## src/rtl/mm_counter_bank_pkg.sv

```systemverilog
// Shared definitions for the multi-channel counter bank.
// Holds the per-channel register indices, the CTRL bit positions and the
// packed CTRL record used by the channel and the top-level read mux.
package mm_counter_bank_pkg;

  // Register index within one channel (low two address bits).
  localparam logic [1:0] REG_COUNT  = 2'd0;
  localparam logic [1:0] REG_STEP   = 2'd1;
  localparam logic [1:0] REG_CTRL   = 2'd2;
  localparam logic [1:0] REG_STROBE = 2'd3;

  // Bit positions inside CTRL.
  localparam int CTRL_EN  = 0;
  localparam int CTRL_DIR = 1;
  localparam int CTRL_SAT = 2;
  localparam int CTRL_OVF = 3;

  // Field order makes en land on bit 0, matching the bit positions above.
  typedef struct packed {
    logic ovf;
    logic sat;
    logic dir;
    logic en;
  } ctrl_t;

endpackage

```

## src/rtl/mm_counter_chan.sv

```systemverilog
// One counter channel: COUNT, STEP and CTRL registers plus step arithmetic.
// Ports:
//   clk, rst_n        clock, asynchronous active-low reset
//   i_wr_count/step/ctrl  register write enables (already decoded)
//   i_strobe          one step event from a STROBE write
//   i_tick            external count event (gated by EN)
//   i_wdata           write data
//   o_count, o_step   current register values
//   o_ctrl            current CTRL record
module mm_counter_chan
  import mm_counter_bank_pkg::*;
#(
  parameter int WIDTH = 8
) (
  input  logic             clk,
  input  logic             rst_n,
  input  logic             i_wr_count,
  input  logic             i_wr_step,
  input  logic             i_wr_ctrl,
  input  logic             i_strobe,
  input  logic             i_tick,
  input  logic [WIDTH-1:0] i_wdata,
  output logic [WIDTH-1:0] o_count,
  output logic [WIDTH-1:0] o_step,
  output ctrl_t            o_ctrl
);

  logic [WIDTH-1:0] r_count;
  logic [WIDTH-1:0] r_step;
  ctrl_t            r_ctrl;

  logic [1:0]       w_n;
  logic [WIDTH+1:0] w_delta;
  logic [WIDTH+1:0] w_up;
  logic [WIDTH-1:0] w_dn;
  logic             w_ovf;
  logic [WIDTH-1:0] w_next;

  // Up to two events per cycle: a strobe write and an enabled tick.
  assign w_n = {1'b0, i_strobe} + {1'b0, i_tick & r_ctrl.en};

  always_comb begin
    w_delta = '0;
    case (w_n)
      2'd1:    w_delta = {2'b00, r_step};
      2'd2:    w_delta = {1'b0, r_step, 1'b0};
      default: w_delta = '0;
    endcase
  end

  assign w_up = {2'b00, r_count} + w_delta;
  // Down result is only needed modulo 2^WIDTH; the borrow is detected by
  // comparing magnitudes instead.
  assign w_dn = r_count - w_delta[WIDTH-1:0];

  assign w_ovf = r_ctrl.dir ? (w_delta > {2'b00, r_count})
                            : (w_up[WIDTH+1:WIDTH] != 2'b00);

  always_comb begin
    w_next = '0;
    if (r_ctrl.sat && w_ovf)
      w_next = r_ctrl.dir ? '0 : '1;
    else
      w_next = r_ctrl.dir ? w_dn : w_up[WIDTH-1:0];
  end

  always_ff @(posedge clk or negedge rst_n) begin
    if (!rst_n) begin
      r_count <= '0;
      r_step  <= WIDTH'(1);
      r_ctrl  <= '0;
    end else begin
      // A COUNT load discards any strobe/tick in the same cycle.
      if (i_wr_count)
        r_count <= i_wdata;
      else if (w_n != 2'd0)
        r_count <= w_next;

      if (i_wr_step)
        r_step <= i_wdata;

      if (i_wr_ctrl) begin
        r_ctrl.en  <= i_wdata[CTRL_EN];
        r_ctrl.dir <= i_wdata[CTRL_DIR];
        r_ctrl.sat <= i_wdata[CTRL_SAT];
      end

      // Setting the sticky flag wins over a write-1-to-clear.
      if (!i_wr_count && (w_n != 2'd0) && w_ovf)
        r_ctrl.ovf <= 1'b1;
      else if (i_wr_ctrl && i_wdata[CTRL_OVF])
        r_ctrl.ovf <= 1'b0;
    end
  end

  assign o_count = r_count;
  assign o_step  = r_step;
  assign o_ctrl  = r_ctrl;

endmodule

```

## src/rtl/mm_counter_bank.sv

```systemverilog
// Avalon-MM slave holding NCH independent counters.
// Ports:
//   csi_clk, rsi_reset_n        clock, asynchronous active-low reset
//   avs_s0_*                    MM slave: address {channel, reg[1:0]},
//                               write/read strobes, fixed read latency 1
//   coe_s0_tick                 per-channel count events
//   coe_s0_dout                 counter values, channel c at [c*WIDTH +: WIDTH]
//   coe_s0_ovf                  per-channel sticky overflow flags
module mm_counter_bank
  import mm_counter_bank_pkg::*;
#(
  parameter  int WIDTH  = 8,
  parameter  int NCH    = 4,
  localparam int ADDR_W = $clog2(NCH) + 2
) (
  input  logic                 csi_clk,
  input  logic                 rsi_reset_n,
  input  logic [ADDR_W-1:0]    avs_s0_address,
  input  logic                 avs_s0_write,
  input  logic [WIDTH-1:0]     avs_s0_writedata,
  input  logic                 avs_s0_read,
  output logic [WIDTH-1:0]     avs_s0_readdata,
  output logic                 avs_s0_readdatavalid,
  output logic                 avs_s0_waitrequest,
  input  logic [NCH-1:0]       coe_s0_tick,
  output logic [NCH*WIDTH-1:0] coe_s0_dout,
  output logic [NCH-1:0]       coe_s0_ovf
);

  logic [ADDR_W-1:0] w_ch;
  logic [1:0]        w_reg;
  logic              w_ch_ok;
  logic [WIDTH-1:0]  w_rd_mux;

  logic [WIDTH-1:0]  w_count [NCH];
  logic [WIDTH-1:0]  w_step  [NCH];
  ctrl_t             w_ctrl  [NCH];

  logic [WIDTH-1:0]  r_rdata;
  logic              r_rvalid;

  // Shift rather than slice so NCH=1 (no channel bits) still elaborates.
  assign w_ch    = avs_s0_address >> 2;
  assign w_reg   = avs_s0_address[1:0];
  assign w_ch_ok = int'(w_ch) < NCH;

  genvar gi;
  generate
    for (gi = 0; gi < NCH; gi++) begin : g_chan
      logic w_sel;
      assign w_sel = avs_s0_write && w_ch_ok && (w_ch == ADDR_W'(gi));

      mm_counter_chan #(.WIDTH(WIDTH)) u_chan (
        .clk        (csi_clk),
        .rst_n      (rsi_reset_n),
        .i_wr_count (w_sel && (w_reg == REG_COUNT)),
        .i_wr_step  (w_sel && (w_reg == REG_STEP)),
        .i_wr_ctrl  (w_sel && (w_reg == REG_CTRL)),
        .i_strobe   (w_sel && (w_reg == REG_STROBE)),
        .i_tick     (coe_s0_tick[gi]),
        .i_wdata    (avs_s0_writedata),
        .o_count    (w_count[gi]),
        .o_step     (w_step[gi]),
        .o_ctrl     (w_ctrl[gi])
      );

      assign coe_s0_dout[gi*WIDTH +: WIDTH] = w_count[gi];
      assign coe_s0_ovf[gi]                 = w_ctrl[gi].ovf;
    end
  endgenerate

  // Read mux sees pre-edge register values, so a same-cycle write is not
  // visible in the returned data. Out-of-range channels read as zero.
  always_comb begin
    w_rd_mux = '0;
    for (int c = 0; c < NCH; c++) begin
      if (w_ch_ok && (int'(w_ch) == c)) begin
        case (w_reg)
          REG_COUNT: w_rd_mux = w_count[c];
          REG_STEP:  w_rd_mux = w_step[c];
          REG_CTRL:  w_rd_mux = WIDTH'(w_ctrl[c]);
          default:   w_rd_mux = '0;
        endcase
      end
    end
  end

  always_ff @(posedge csi_clk or negedge rsi_reset_n) begin
    if (!rsi_reset_n) begin
      r_rdata  <= '0;
      r_rvalid <= 1'b0;
    end else begin
      r_rvalid <= avs_s0_read;
      r_rdata  <= avs_s0_read ? w_rd_mux : '0;
    end
  end

  assign avs_s0_readdata      = r_rdata;
  assign avs_s0_readdatavalid = r_rvalid;
  assign avs_s0_waitrequest   = ~rsi_reset_n;

endmodule

```

## config.mk

```make
export PLATFORM = ihp-sg13g2
export DESIGN_NAME = mm_counter_bank
export DESIGN_NICKNAME = d
export VERILOG_FILES = /design/src/rtl/mm_counter_bank_pkg.sv /design/src/rtl/mm_counter_chan.sv /design/src/rtl/mm_counter_bank.sv
export SDC_FILE = /design/constraint.sdc
export NUM_CORES = 1
export LEC_CHECK = 0
export ABC_AREA = 1
export BUFFER_PORTS_ARGS = -buffer_cell sg13g2_buf_2
export CAP_MARGIN = 20
export CORE_AREA = 20 20 162 165
export CTS_CLUSTER_DIAMETER = 100
export DETAILED_ROUTE_END_ITERATION = 10
export DIE_AREA = 0 0 182 185
export PLACE_DENSITY_LB_ADDON = 0.25
export SETUP_SLACK_MARGIN = 0.05
export SYNTH_ARGS = -nofsm -noshare
export SYNTH_HDL_FRONTEND = slang
export SYNTH_SLANG_ARGS = --single-unit
```

## constraint.sdc

```tcl
create_clock -name csi_clk -period 2.9 [get_ports csi_clk]
set_input_delay 0.145 -clock csi_clk [delete_from_list [all_inputs] [get_ports csi_clk]]
set_output_delay 0.145 -clock csi_clk [all_outputs]
set_load 0.05 [all_outputs]
```

==> reports/qor.yml, run 1 <==
die_y_microns: 185
avgViaCountPerCell: 6.31
outcome: "complete, but fails checks"
final_max_slew_viol_count: 0
clkLatencyLatePin_ns: 0.30
ys_seq_elements: 89
cts_tree: "built"
grt_max_degree: 17
critPathRequiredTime_ns: 3.06
metal3WireLength_mm: 13.3
nNetsFinal: 1242
peakVddDrop_mv: 7.22
fin_crit_ns: 2.31
netSwitchingPower_mw: 2.40
fillers: 996
cts_resized: 0
gp_congestion: 0.529
rrSetupSlack_ns: 0.59
r2r-start: "g_chan[3].u_chan.o_ctrl[0]"
worst_pin_slew_ns: 0.512
tapCellCount: 0
route.vias.total: 7738
dieArea_sq_mm: 0.0337
crit_top_cell: "nand2_2"
fmaxAchievable_mhz: 432
final_area_sq_mm: 0.0145
wl_metal4_mm: 2.06
cts.sinks: 89
hp-class: "in -> async"
maxSlewHeadroom: 0.796
syn-num-nets: 1149
antenna_found_initial: 0
pwr-share-clk: 0.195
wl_per_cell_microns: 24.6
syn_avg_cell_area_sq_um: 11.6
power.internal_mw: 3.92
setup_viol: 0
grt-ovfl-total: 0
p_seq_frac: 0.401
crit_family: "simple AND/OR/NAND/NOR gates"
io_pins: 66
ys_seq_area_frac: 0.333
final.period_utilization: 0.797
ys_types: 33
r2r_cells: 20
clkTransAtPathRegs_ns: 0.03
finalSetupTns_ns: 0
initial_core_util: 0.661
clockBufferDepth: 2
root_buffer: "buf_8"
drtPass1Iterations: 5
h-tree-depth: 4
cp_num_buf_inv: 3
wirelength_mm: 30.2
crit_arrival_ns: 2.47
path_max_fanout: 8
dr.first_iter.drc_count: 598
path_class: "reg -> reg"
portBuffers: 65
diodes: 0
cp-start-kind: "flop"
drv_cap: 0
die_w_microns: 182
antenna_left: 0
total_leakage_power_nw: 414
ys_warn_count: 1
violations: "max-fanout violations"
slowest_delay_ns: 0.39
cts_buffers: 17
sw_frac_of_total: 0.380
core.rowCount: 37
grt_pass1_vias: 7286
netlist_area_sq_mm: 0.0131
combPwrFrac: 0.405
ys.flop_type: "dfrbpq_1"
place_area_sq_mm: 0.0137
hold_viol: 0
coreArea_sq_mm: 0.0198
powerDensity_mw_per_mm2: 436
areaGrowthSynthToFinish_pct: 10.5
drive_gt1_frac: 0.140
crit_slowest_cell: "nor2b_1"
worstReg2RegEnd: "g_chan[3].u_chan.o_count[2]"
grt_usage: 0.122
synthCells: 1129
post-dp-hpwl_mm: 23.4
postCtsSetupBuffers: 0
end_kind: "flop"
drc: 0
rsz0062_at_grt: "no"
drv_fanout: 1
wl_metal2_mm: 14.7
fin_worst_skew_ns: 0.00660
grt_pass1_wl_mm: 47.6
crit_chain: "nand2_1 -> inv_1 -> nand3_1 -> inv_8 -> buf_1 -> nand2_2 -> nand3_1 -> nand2_2 -> nand2_1 -> nand2_1 -> nand3_1 -> nand2_1 -> nand2_2 -> nand2_2 -> nand2_2 -> nor2_2 -> nor2_2 -> nor2b_1 -> nor2b_1 -> a21oi_2"
==> cells in the final DEF (no fill, tap or decap), types with 11 or more instances in the layout <==
cell type  synthesis  routed
a22oi_1           45      45
nand2_1          303     303
buf_2              3      65
nand2_2           47      47
inv_1            116     123
nor2_1           139     139
and2_1            11      11
buf_16             0      16
nand2b_1          12      12
dfrbpq_1          89      89
a21oi_1           85      85
nand3_1           65      65
xnor2_1           31      31
o21ai_1           66      66
nor2_2            17      17
buf_1             30      48
==> worst max path at each step <==
stage / start / end / cells after the start / slack (ns)
finish: g_chan[3].u_chan.o_ctrl[0] / g_chan[3].u_chan.o_count[2] / 20 / 0.59
global route: g_chan[3].u_chan.o_ctrl[0] / g_chan[3].u_chan.o_count[5] / 20 / 0.37
CTS: g_chan[3].u_chan.o_ctrl[0] / g_chan[3].u_chan.o_count[5] / 20 / 0.60
detailed placement: avs_s0_address[1] / g_chan[3].u_chan.o_count[2] / 21 / 0.43
global placement: avs_s0_address[1] / g_chan[3].u_chan.o_count[2] / 21 / 0.49
floorplan: avs_s0_address[2] / g_chan[2].u_chan.o_count[0] / 23 / 1.19
==> Yosys cell counts (3+ instances only) <==
cell,count,area share
nor4_1,5,0.0042
xor2_1,6,0.0067
a21o_1,4,0.0039
buf_1,30,0.017
buf_2,3,0.0021
inv_2,8,0.0044
a21oi_1,85,0.059
inv_1,116,0.048
buf_4,5,0.0055
nor3_1,9,0.0062
xnor2_1,31,0.034
nand2b_1,12,0.0083
nand3_1,65,0.045
and2_1,11,0.0076
a21oi_2,9,0.010
nor2b_1,8,0.0055
nand2_1,303,0.17
nand2_2,47,0.039
dfrbpq_1,89,0.33
a22oi_1,45,0.037
nor2_2,17,0.014
nor2_1,139,0.077
o21ai_1,66,0.046
==> timing repair <==
item	4_1_cts	5_1_grt
setup endpoints to repair	0	0
endpoints found under the hold margin	1	0
hold buffers	1	0
==> layer usage <==
| layer | GRT usage | share of wire | vias up |
|---|---|---|---|
| Metal1 | - | - | 3875 |
| Metal2 | 0.313 | 0.49 | 3476 |
| Metal3 | 0.189 | 0.44 | 375 |
| Metal4 | 0.00407 | 0.068 | 12 |
| Metal5 | 0 | 0.0027 | - |
==> per-stage QoR <==
| step | util | power [mW] | cells | hold WS, ns | setup WS, ns |
|---|---|---|---|---|---|
| 2_1_floorplan | - | 4.37 | 1129 | 0.177 | 1.19 |
| 3_3_place_gp | 0.690 | 5.00 | 1202 | 0.246 | 0.492 |
| 3_5_place_dp | 0.690 | 5.05 | 1202 | 0.247 | 0.429 |
| 4_1_cts | 0.731 | 6.30 | 1227 | 0.0813 | 0.604 |
| 5_1_grt | 0.731 | 6.66 | 1227 | 0.0747 | 0.366 |
| 6_report | 0.731 | 6.31 | 1227 | 0.0953 | 0.588 |
==> area by class of cell <==
type / count / area (sq um) / area share
multi-input combinational: 872 / 7620 / 0.527
timing repair buffer: 114 / 954 / 0.0659
clock inverter: 7 / 38.1 / 0.00263
inverter: 128 / 748 / 0.0517
clock buffer: 17 / 749 / 0.0518
sequential: 89 / 4360 / 0.301
==> flip-flops by register name, indices dropped and copies added, names as in the netlist <==
name,flops
g_chan.u_chan.o_ctrl,16
avs_s0_readdata,8
g_chan.u_chan.o_count,32
g_chan.u_chan.o_step,32
avs_s0_readdatavalid,1
==> cells by family after synthesis <==
group | after synthesis | synth area share
and+or+nand+nor | 625 | 0.384
AOI/OAI and AO/OA | 210 | 0.157
buffers and inverters | 168 | 0.0849
DFF | 89 | 0.333
xor gates and xnor gates | 37 | 0.0410
==> power groups by stage <==
stage | registers, mW | clock network [mW] | logic, mW
CTS | 2.53 | 1.23 | 2.54
finish | 2.53 | 1.23 | 2.56
detailed placement | 2.53 | 0 | 2.51
floorplan | 2.79 | 0 | 1.58
global placement | 2.53 | 0 | 2.47
global route | 2.57 | 1.28 | 2.81
No activity file was read; power rests on OpenSTA's default activity.
==> run 2: changes to the inputs <==
--- a/config.mk
+++ b/config.mk
@@ -5,13 +5,13 @@
 export SDC_FILE = /design/constraint.sdc
 export NUM_CORES = 1
 export LEC_CHECK = 0
-export ABC_AREA = 1
+export ABC_AREA = 0
 export BUFFER_PORTS_ARGS = -buffer_cell sg13g2_buf_2
 export CAP_MARGIN = 20
-export CORE_AREA = 20 20 162 165
+export CORE_AREA = 20 20 193 196
 export CTS_CLUSTER_DIAMETER = 100
 export DETAILED_ROUTE_END_ITERATION = 10
-export DIE_AREA = 0 0 182 185
+export DIE_AREA = 0 0 213 216
 export PLACE_DENSITY_LB_ADDON = 0.25
 export SETUP_SLACK_MARGIN = 0.05
 export SYNTH_ARGS = -nofsm -noshare
==> constraint.sdc (replaced) <==
create_clock -name csi_clk -period 1.85 [get_ports csi_clk]
set_input_delay 0.0925 -clock csi_clk [delete_from_list [all_inputs] [get_ports csi_clk]]
set_output_delay 0.0925 -clock csi_clk [all_outputs]
set_load 0.05 [all_outputs]
==> reports/qor.yml, run 2 <==
drv_cap: 0
end_kind: "flop"
synth.most_common_cell: "nand2_1"
wl_per_cell_microns: 27.1
ys_seq_elements: 89
finalSetupTns_ns: -3.67
areaGrowthSynthToFinish_pct: 28.3
drc: 0
crit_slowest_cell: "a221oi_1"
syn-num-nets: 1370
initial_core_util: 0.574
whs_ns: 0.0217
outcome: "complete, but fails checks"
grt_pass1_vias: 11119
final_max_slew_viol_count: 0
netlist_area_sq_mm: 0.0169
nNetsFinal: 1838
ys.flop_type: "dfrbpq_1"
clkLatencyLatePin_ns: 0.31
grt_usage: 0.136
gp_congestion: 0.537
cts_buffers: 17
cp-start-kind: "flop"
peakVddDrop_mv: 16.6
fmaxAchievable_mhz: 479
grt_pass1_wl_mm: 74.1
die_y_microns: 216
drv_fanout: 1
ys_warn_count: 1
drtPass1Iterations: 5
diodes: 0
total_leakage_power_nw: 635
grt-ovfl-total: 0
clkTransAtPathRegs_ns: 0.03
mostFrequentLayoutCells: "buf_1 (462), o21ai_1 (159), nand2_1 (146), buf_2 (123), dfrbpq_1 (83)"
critPathRequiredTime_ns: 2.03
powerDensity_mw_per_mm2: 569
path_class: "reg -> reg"
slowest_delay_ns: 0.22
cts.sinks: 89
path_max_fanout: 7
fin_crit_ns: 2.09
place_ws_ns: -0.279
ys_top_cells_by_count: "nand2_1 (167), o21ai_1 (159), buf_1 (120), a21oi_1 (93), dfrbpq_1 (89)"
cts_tree: "built"
io_pins: 66
grt_max_degree: 17
crit_arrival_ns: 2.26
crit_family: "compound AO/OA/AOI/OAI gates"
dr.first_iter.drc_count: 1088
cp_num_buf_inv: 5
rsz0062_at_grt: "yes"
fin_ws_ns: -0.236
synth_area_leader_cell: "dfrbpq_1"
dieArea_sq_mm: 0.0460
core.rowCount: 45
post-dp-hpwl_mm: 37.0
synthCells: 1350
fin_worst_skew_ns: 0.0117
antenna_left: 0
coreArea_sq_mm: 0.0294
crit_chain: "buf_1 -> and2_2 -> buf_2 -> nand3_1 -> buf_2 -> a21oi_1 -> o21ai_1 -> a21oi_1 -> o21ai_1 -> a221oi_1 -> o21ai_1 -> buf_2 -> nand2_2 -> buf_1 -> a21oi_2 -> a21oi_2"
h-tree-depth: 4
setup_viol: 34
drive_gt1_frac: 0.140
ys_seq_area_frac: 0.259
synth_top_area_frac: 0.259
portBuffers: 65
final_common_cell: "buf_1"
route.vias.total: 12311
ys_types: 38
synth_area_leaders: "dfrbpq_1 (26%), o21ai_1 (8.6%), nand2_1 (7.2%)"
tapCellCount: 0
root_buffer: "buf_8"
worst_pin_slew_ns: 0.348
violations: "max-fanout violations, negative setup slack"
die_w_microns: 213
fillers: 1359
wirelength_mm: 49.7
clockBufferDepth: 2
hp-class: "in -> async"
antenna_found_initial: 0
syn_avg_cell_area_sq_um: 12.5
avgViaCountPerCell: 6.72
hold_viol: 0
maxSlewHeadroom: 0.861
final.period_utilization: 1.13
[run 2: changes by cell type in the layout (fill, tap and decap cells not counted), moves of 26 or more]
cell / change
inv_1: -56
a221oi_1: +57
nand2_1: -157
buf_2: +58
nand4_1: +36
and2_1: +28
buf_1: +414
nor2_1: -63
mux2_1: +41
o21ai_1: +93
nor3_1: +26
[run 2: layout make-up]
type | count | area, sq um | share of cell area
multi-input combinational | 1046 | 11100 | 0.515
sequential | 89 | 4370 | 0.202
clock inverter | 7 | 38.1 | 0.00176
clock buffer | 25 | 807 | 0.0373
inverter | 60 | 327 | 0.0151
timing repair buffer | 604 | 4950 | 0.229
[run 2: timing repair]
| action | in CTS | in global routing |
|---|---|---|
| pin swaps | 98 | 92 |
| endpoints found under the hold margin | 11 | 0 |
| setup buffers | 77 | 42 |
| endpoints found under the setup margin | 35 | 36 |
| gates resized for setup | 58 | 48 |
| hold buffers | 4 | 0 |
[run 2: per-layer routing]
layer / global-route usage / vias up / wire length [microns]
Metal5: 0 / - / 143
Metal2: 0.334 / 5651 / 23200
Metal3: 0.219 / 798 / 21800
Metal1: - / 5843 / -
Metal4: 0.00388 / 19 / 4600
[run 2: per-stage QoR]
| stage | power [mW] | area (sq um) | cells | utilization |
|---|---|---|---|---|
| after floorplan | 7.71 | 16900 | 1350 | - |
| after global placement | 9.49 | 19400 | 1687 | 0.660 |
| final | 12.3 | 21600 | 1831 | 0.736 |
| after CTS | 11.9 | 21100 | 1798 | 0.719 |
| after global routing | 12.9 | 21600 | 1831 | 0.736 |
| after detailed placement | 9.61 | 19400 | 1687 | 0.660 |
[run 2: power breakdown]
part	internal, mW	switching (mW)
logic	2.51	3.73
clock network	1.36	0.696
registers	3.40	0.621
[run 2: worst paths after layout]
kind,from,end,slack (ns),cells past startpoint
setup reg to reg,g_chan[2].u_chan.o_ctrl[0],g_chan[2].u_chan.o_count[3],-0.24,16
hold / removal,rsi_reset_n,g_chan[0].u_chan.o_ctrl[3],0.02,1
setup / recovery,g_chan[2].u_chan.o_ctrl[0],g_chan[2].u_chan.o_count[3],-0.24,16
hold reg to reg,g_chan[1].u_chan.o_step[6],g_chan[1].u_chan.o_step[6],0.34,2
min in group csi_clk,avs_s0_writedata[0],g_chan[2].u_chan.o_step[0],0.02,2
max in group asynchronous,rsi_reset_n,g_chan[3].u_chan.o_count[3],1.26,3
[run 2: logic make-up after synthesis]
group,count (synthesis),share of synthesized area
AO/OA/AOI/OAI,401,0.247
AND/OR/NAND/NOR,545,0.286
multiplexers,51,0.0667
XOR/XNOR,49,0.0422
buffers and inverters,215,0.0997
flip-flops,89,0.259
[run 2: worst reg2reg max path, delay by kind of cell, from the launching register on]
family                 cells  stage delay, ns
buffers and inverters      5            0.55
AND/OR/NAND/NOR            3            0.33
AO/OA/AOI/OAI              8            0.90
flip-flops                 1            0.20
==> run 3: changes to the inputs <==
--- a/config.mk
+++ b/config.mk
@@ -8,10 +8,13 @@
 export ABC_AREA = 0
 export BUFFER_PORTS_ARGS = -buffer_cell sg13g2_buf_2
 export CAP_MARGIN = 20
-export CORE_AREA = 20 20 193 196
+export CELL_PAD_IN_SITES_DETAIL_PLACEMENT = 1
+export CELL_PAD_IN_SITES_GLOBAL_PLACEMENT = 1
+export CORE_AREA = 20 20 207 210
 export CTS_CLUSTER_DIAMETER = 100
 export DETAILED_ROUTE_END_ITERATION = 10
-export DIE_AREA = 0 0 213 216
+export DIE_AREA = 0 0 227 230
+export GPL_TIMING_DRIVEN = 0
 export PLACE_DENSITY_LB_ADDON = 0.25
 export SETUP_SLACK_MARGIN = 0.05
 export SYNTH_ARGS = -nofsm -noshare
==> constraint.sdc (replaced) <==
create_clock -name csi_clk -period 2.35 [get_ports csi_clk]
set_input_delay 0.1175 -clock csi_clk [delete_from_list [all_inputs] [get_ports csi_clk]]
set_output_delay 0.1175 -clock csi_clk [all_outputs]
set_load 0.05 [all_outputs]
==> reports/qor.yml, run 3 (synthesis gave the netlist of run 2 again) <==
grt_usage: 0.139
peakVddDrop_mv: 11.2
root_buffer: "buf_8"
antenna_left: 0
finalNonFillerCells: 1609
startpoint: "g_chan[1].u_chan.o_ctrl[0]"
crit_arrival_ns: 2.43
wl_metal4_mm: 4.96
drv_fanout: 1
avgViaCountPerCell: 7.36
routed.top_layer: "Metal5"
final_common_cell: "buf_1"
outcome: "complete, but fails checks"
post-dp-hpwl_mm: 43.2
final.period_utilization: 0.960
end_kind: "flop"
fin_worst_skew_ns: 0.00796
gp_congestion: 0.515
path_class: "reg -> reg"
die_w_microns: 227
slowest_delay_ns: 0.21
metal3WireLength_mm: 24.7
coreArea_sq_mm: 0.0346
dr.first_iter.drc_count: 956
netSwitchingPower_mw: 3.92
h-tree-depth: 4
cp-start-kind: "flop"
dieArea_sq_mm: 0.0522
crit_chain: "buf_8 -> nand2_1 -> buf_2 -> buf_4 -> nand4_1 -> nand3_1 -> buf_2 -> nand2_1 -> a21o_1 -> nand3_1 -> and3_2 -> or3_1 -> nand4_1 -> buf_4 -> a221oi_1 -> o21ai_1"
grt_pass1_wl_mm: 82.2
grt-ovfl-total: 0
grt_pass1_vias: 11178
areaGrowthSynthToFinish_pct: 17.6
wl_per_cell_microns: 35.6
diodes: 0
drc: 0
clockBufferDepth: 2
core.rowCount: 49
hp-class: "in -> reg"
clkTransAtPathRegs_ns: 0.03
initial_core_util: 0.488
wl_metal2_mm: 27.1
crit_family: "simple AND/OR/NAND/NOR gates"
drtPass1Iterations: 5
drv_cap: 0
io_pins: 66
powerDensity_mw_per_mm2: 473
cts_buffers: 17
maxSlewHeadroom: 0.796
wirelength_mm: 57.3
finalSetupTns_ns: 0
hp-start: "avs_s0_writedata[5]"
portBuffers: 55
power.internal_mw: 5.47
fillers: 2558
fin_crit_ns: 2.26
cts.sinks: 89
p_seq_frac: 0.306
worst_pin_slew_ns: 0.512
crit_slowest_cell: "dfrbpq_1"
critPathRequiredTime_ns: 2.52
fmaxAchievable_mhz: 443
grt_max_degree: 17
cts_tree: "built"
combPwrFrac: 0.528
fin_total_pwr_mw: 9.39
nNetsFinal: 1624
antenna_found_initial: 0
hold_viol: 0
route.vias.total: 11850
violations: "max-fanout violations"
final_max_slew_viol_count: 0
total_leakage_power_nw: 857
drive_gt1_frac: 0.122
pwr-share-clk: 0.166
mostFrequentLayoutCells: "buf_1 (254), nand2_1 (159), o21ai_1 (159), buf_2 (105), dfrbpq_1 (88)"
setup_viol: 0
die_y_microns: 230
r2r-start: "g_chan[1].u_chan.o_ctrl[0]"
placedCellCount: 1493
clkLatencyLatePin_ns: 0.31
path_max_fanout: 8
cp_num_buf_inv: 5
sw_frac_of_total: 0.417
tapCellCount: 0
run 3: changes by cell type in the layout (fill, tap and decap cells not counted), moves of 13 or more:
cell,before,now
buf_1,462,254
buf_2,123,105
a21oi_1,69,87
nand2_2,26,13
a21oi_2,27,9
nand2_1,146,159
run 3: worst paths after layout:
check / end / slack [ns] / cells after the start
setup / recovery: g_chan[1].u_chan.o_count[3] / 0.09 / 16
hold reg to reg: g_chan[1].u_chan.o_ctrl[3] / 0.34 / 2
hold / removal: g_chan[1].u_chan.o_step[5] / 0.05 / 3
setup reg to reg: g_chan[1].u_chan.o_count[3] / 0.09 / 16
min in group asynchronous: g_chan[2].u_chan.o_ctrl[1] / 0.25 / 2
max in group asynchronous: avs_s0_readdata[4] / 1.17 / 5
run 3: stage by stage:
stage | cell area (sq um) | hold slack [ns] | utilization | setup WS, ns
2_1_floorplan | 16900 | 0.150 | - | 0.390
3_3_place_gp | 17400 | 0.262 | 0.502 | -0.0720
3_5_place_dp | 18000 | 0.261 | 0.520 | -0.521
4_1_cts | 19100 | 0.0320 | 0.552 | 0.0533
5_1_grt | 19800 | 0.0352 | 0.573 | -0.0345
6_report | 19800 | 0.0461 | 0.573 | 0.0930
run 3: cell type report:
class,instances,area [sq um],share of cell area
sequential,89,4360,0.220
timing repair buffer,236,2030,0.103
clock buffer,17,749,0.0378
inverter,60,328,0.0166
buffer,154,1370,0.0689
multi-input combinational,1046,10900,0.552
clock inverter,7,38.1,0.00192
run 3: routing by layer:
layer / track usage / up-vias
Metal1: - / 5401
Metal4: 0.00910 / 35
Metal5: 0.00339 / -
Metal2: 0.345 / 5733
Metal3: 0.215 / 681
run 3: timing repair:
item,CTS,global route
hold endpoints to repair,2,0
hold buffers,2,0
resized for setup,23,45
setup buffers,20,71
endpoints found under the setup margin,31,34
pin swaps,15,56
cloned,0,0
run 3: tightest hold or removal path: stages:
cell	delay, ns
buf_2	0.10
nand2_1	0.05
o21ai_1	0.04
run 3: power by group through the flow:
stage          registers, mW  clock network [mW]  logic (mW)
2_1_floorplan           3.26                   0        2.79
5_1_grt                 2.91                1.63        5.33
6_report                2.88                1.56        4.95
3_5_place_dp            2.88                   0        4.55
4_1_cts                 2.87                1.57        4.65
3_3_place_gp            2.88                   0        4.33
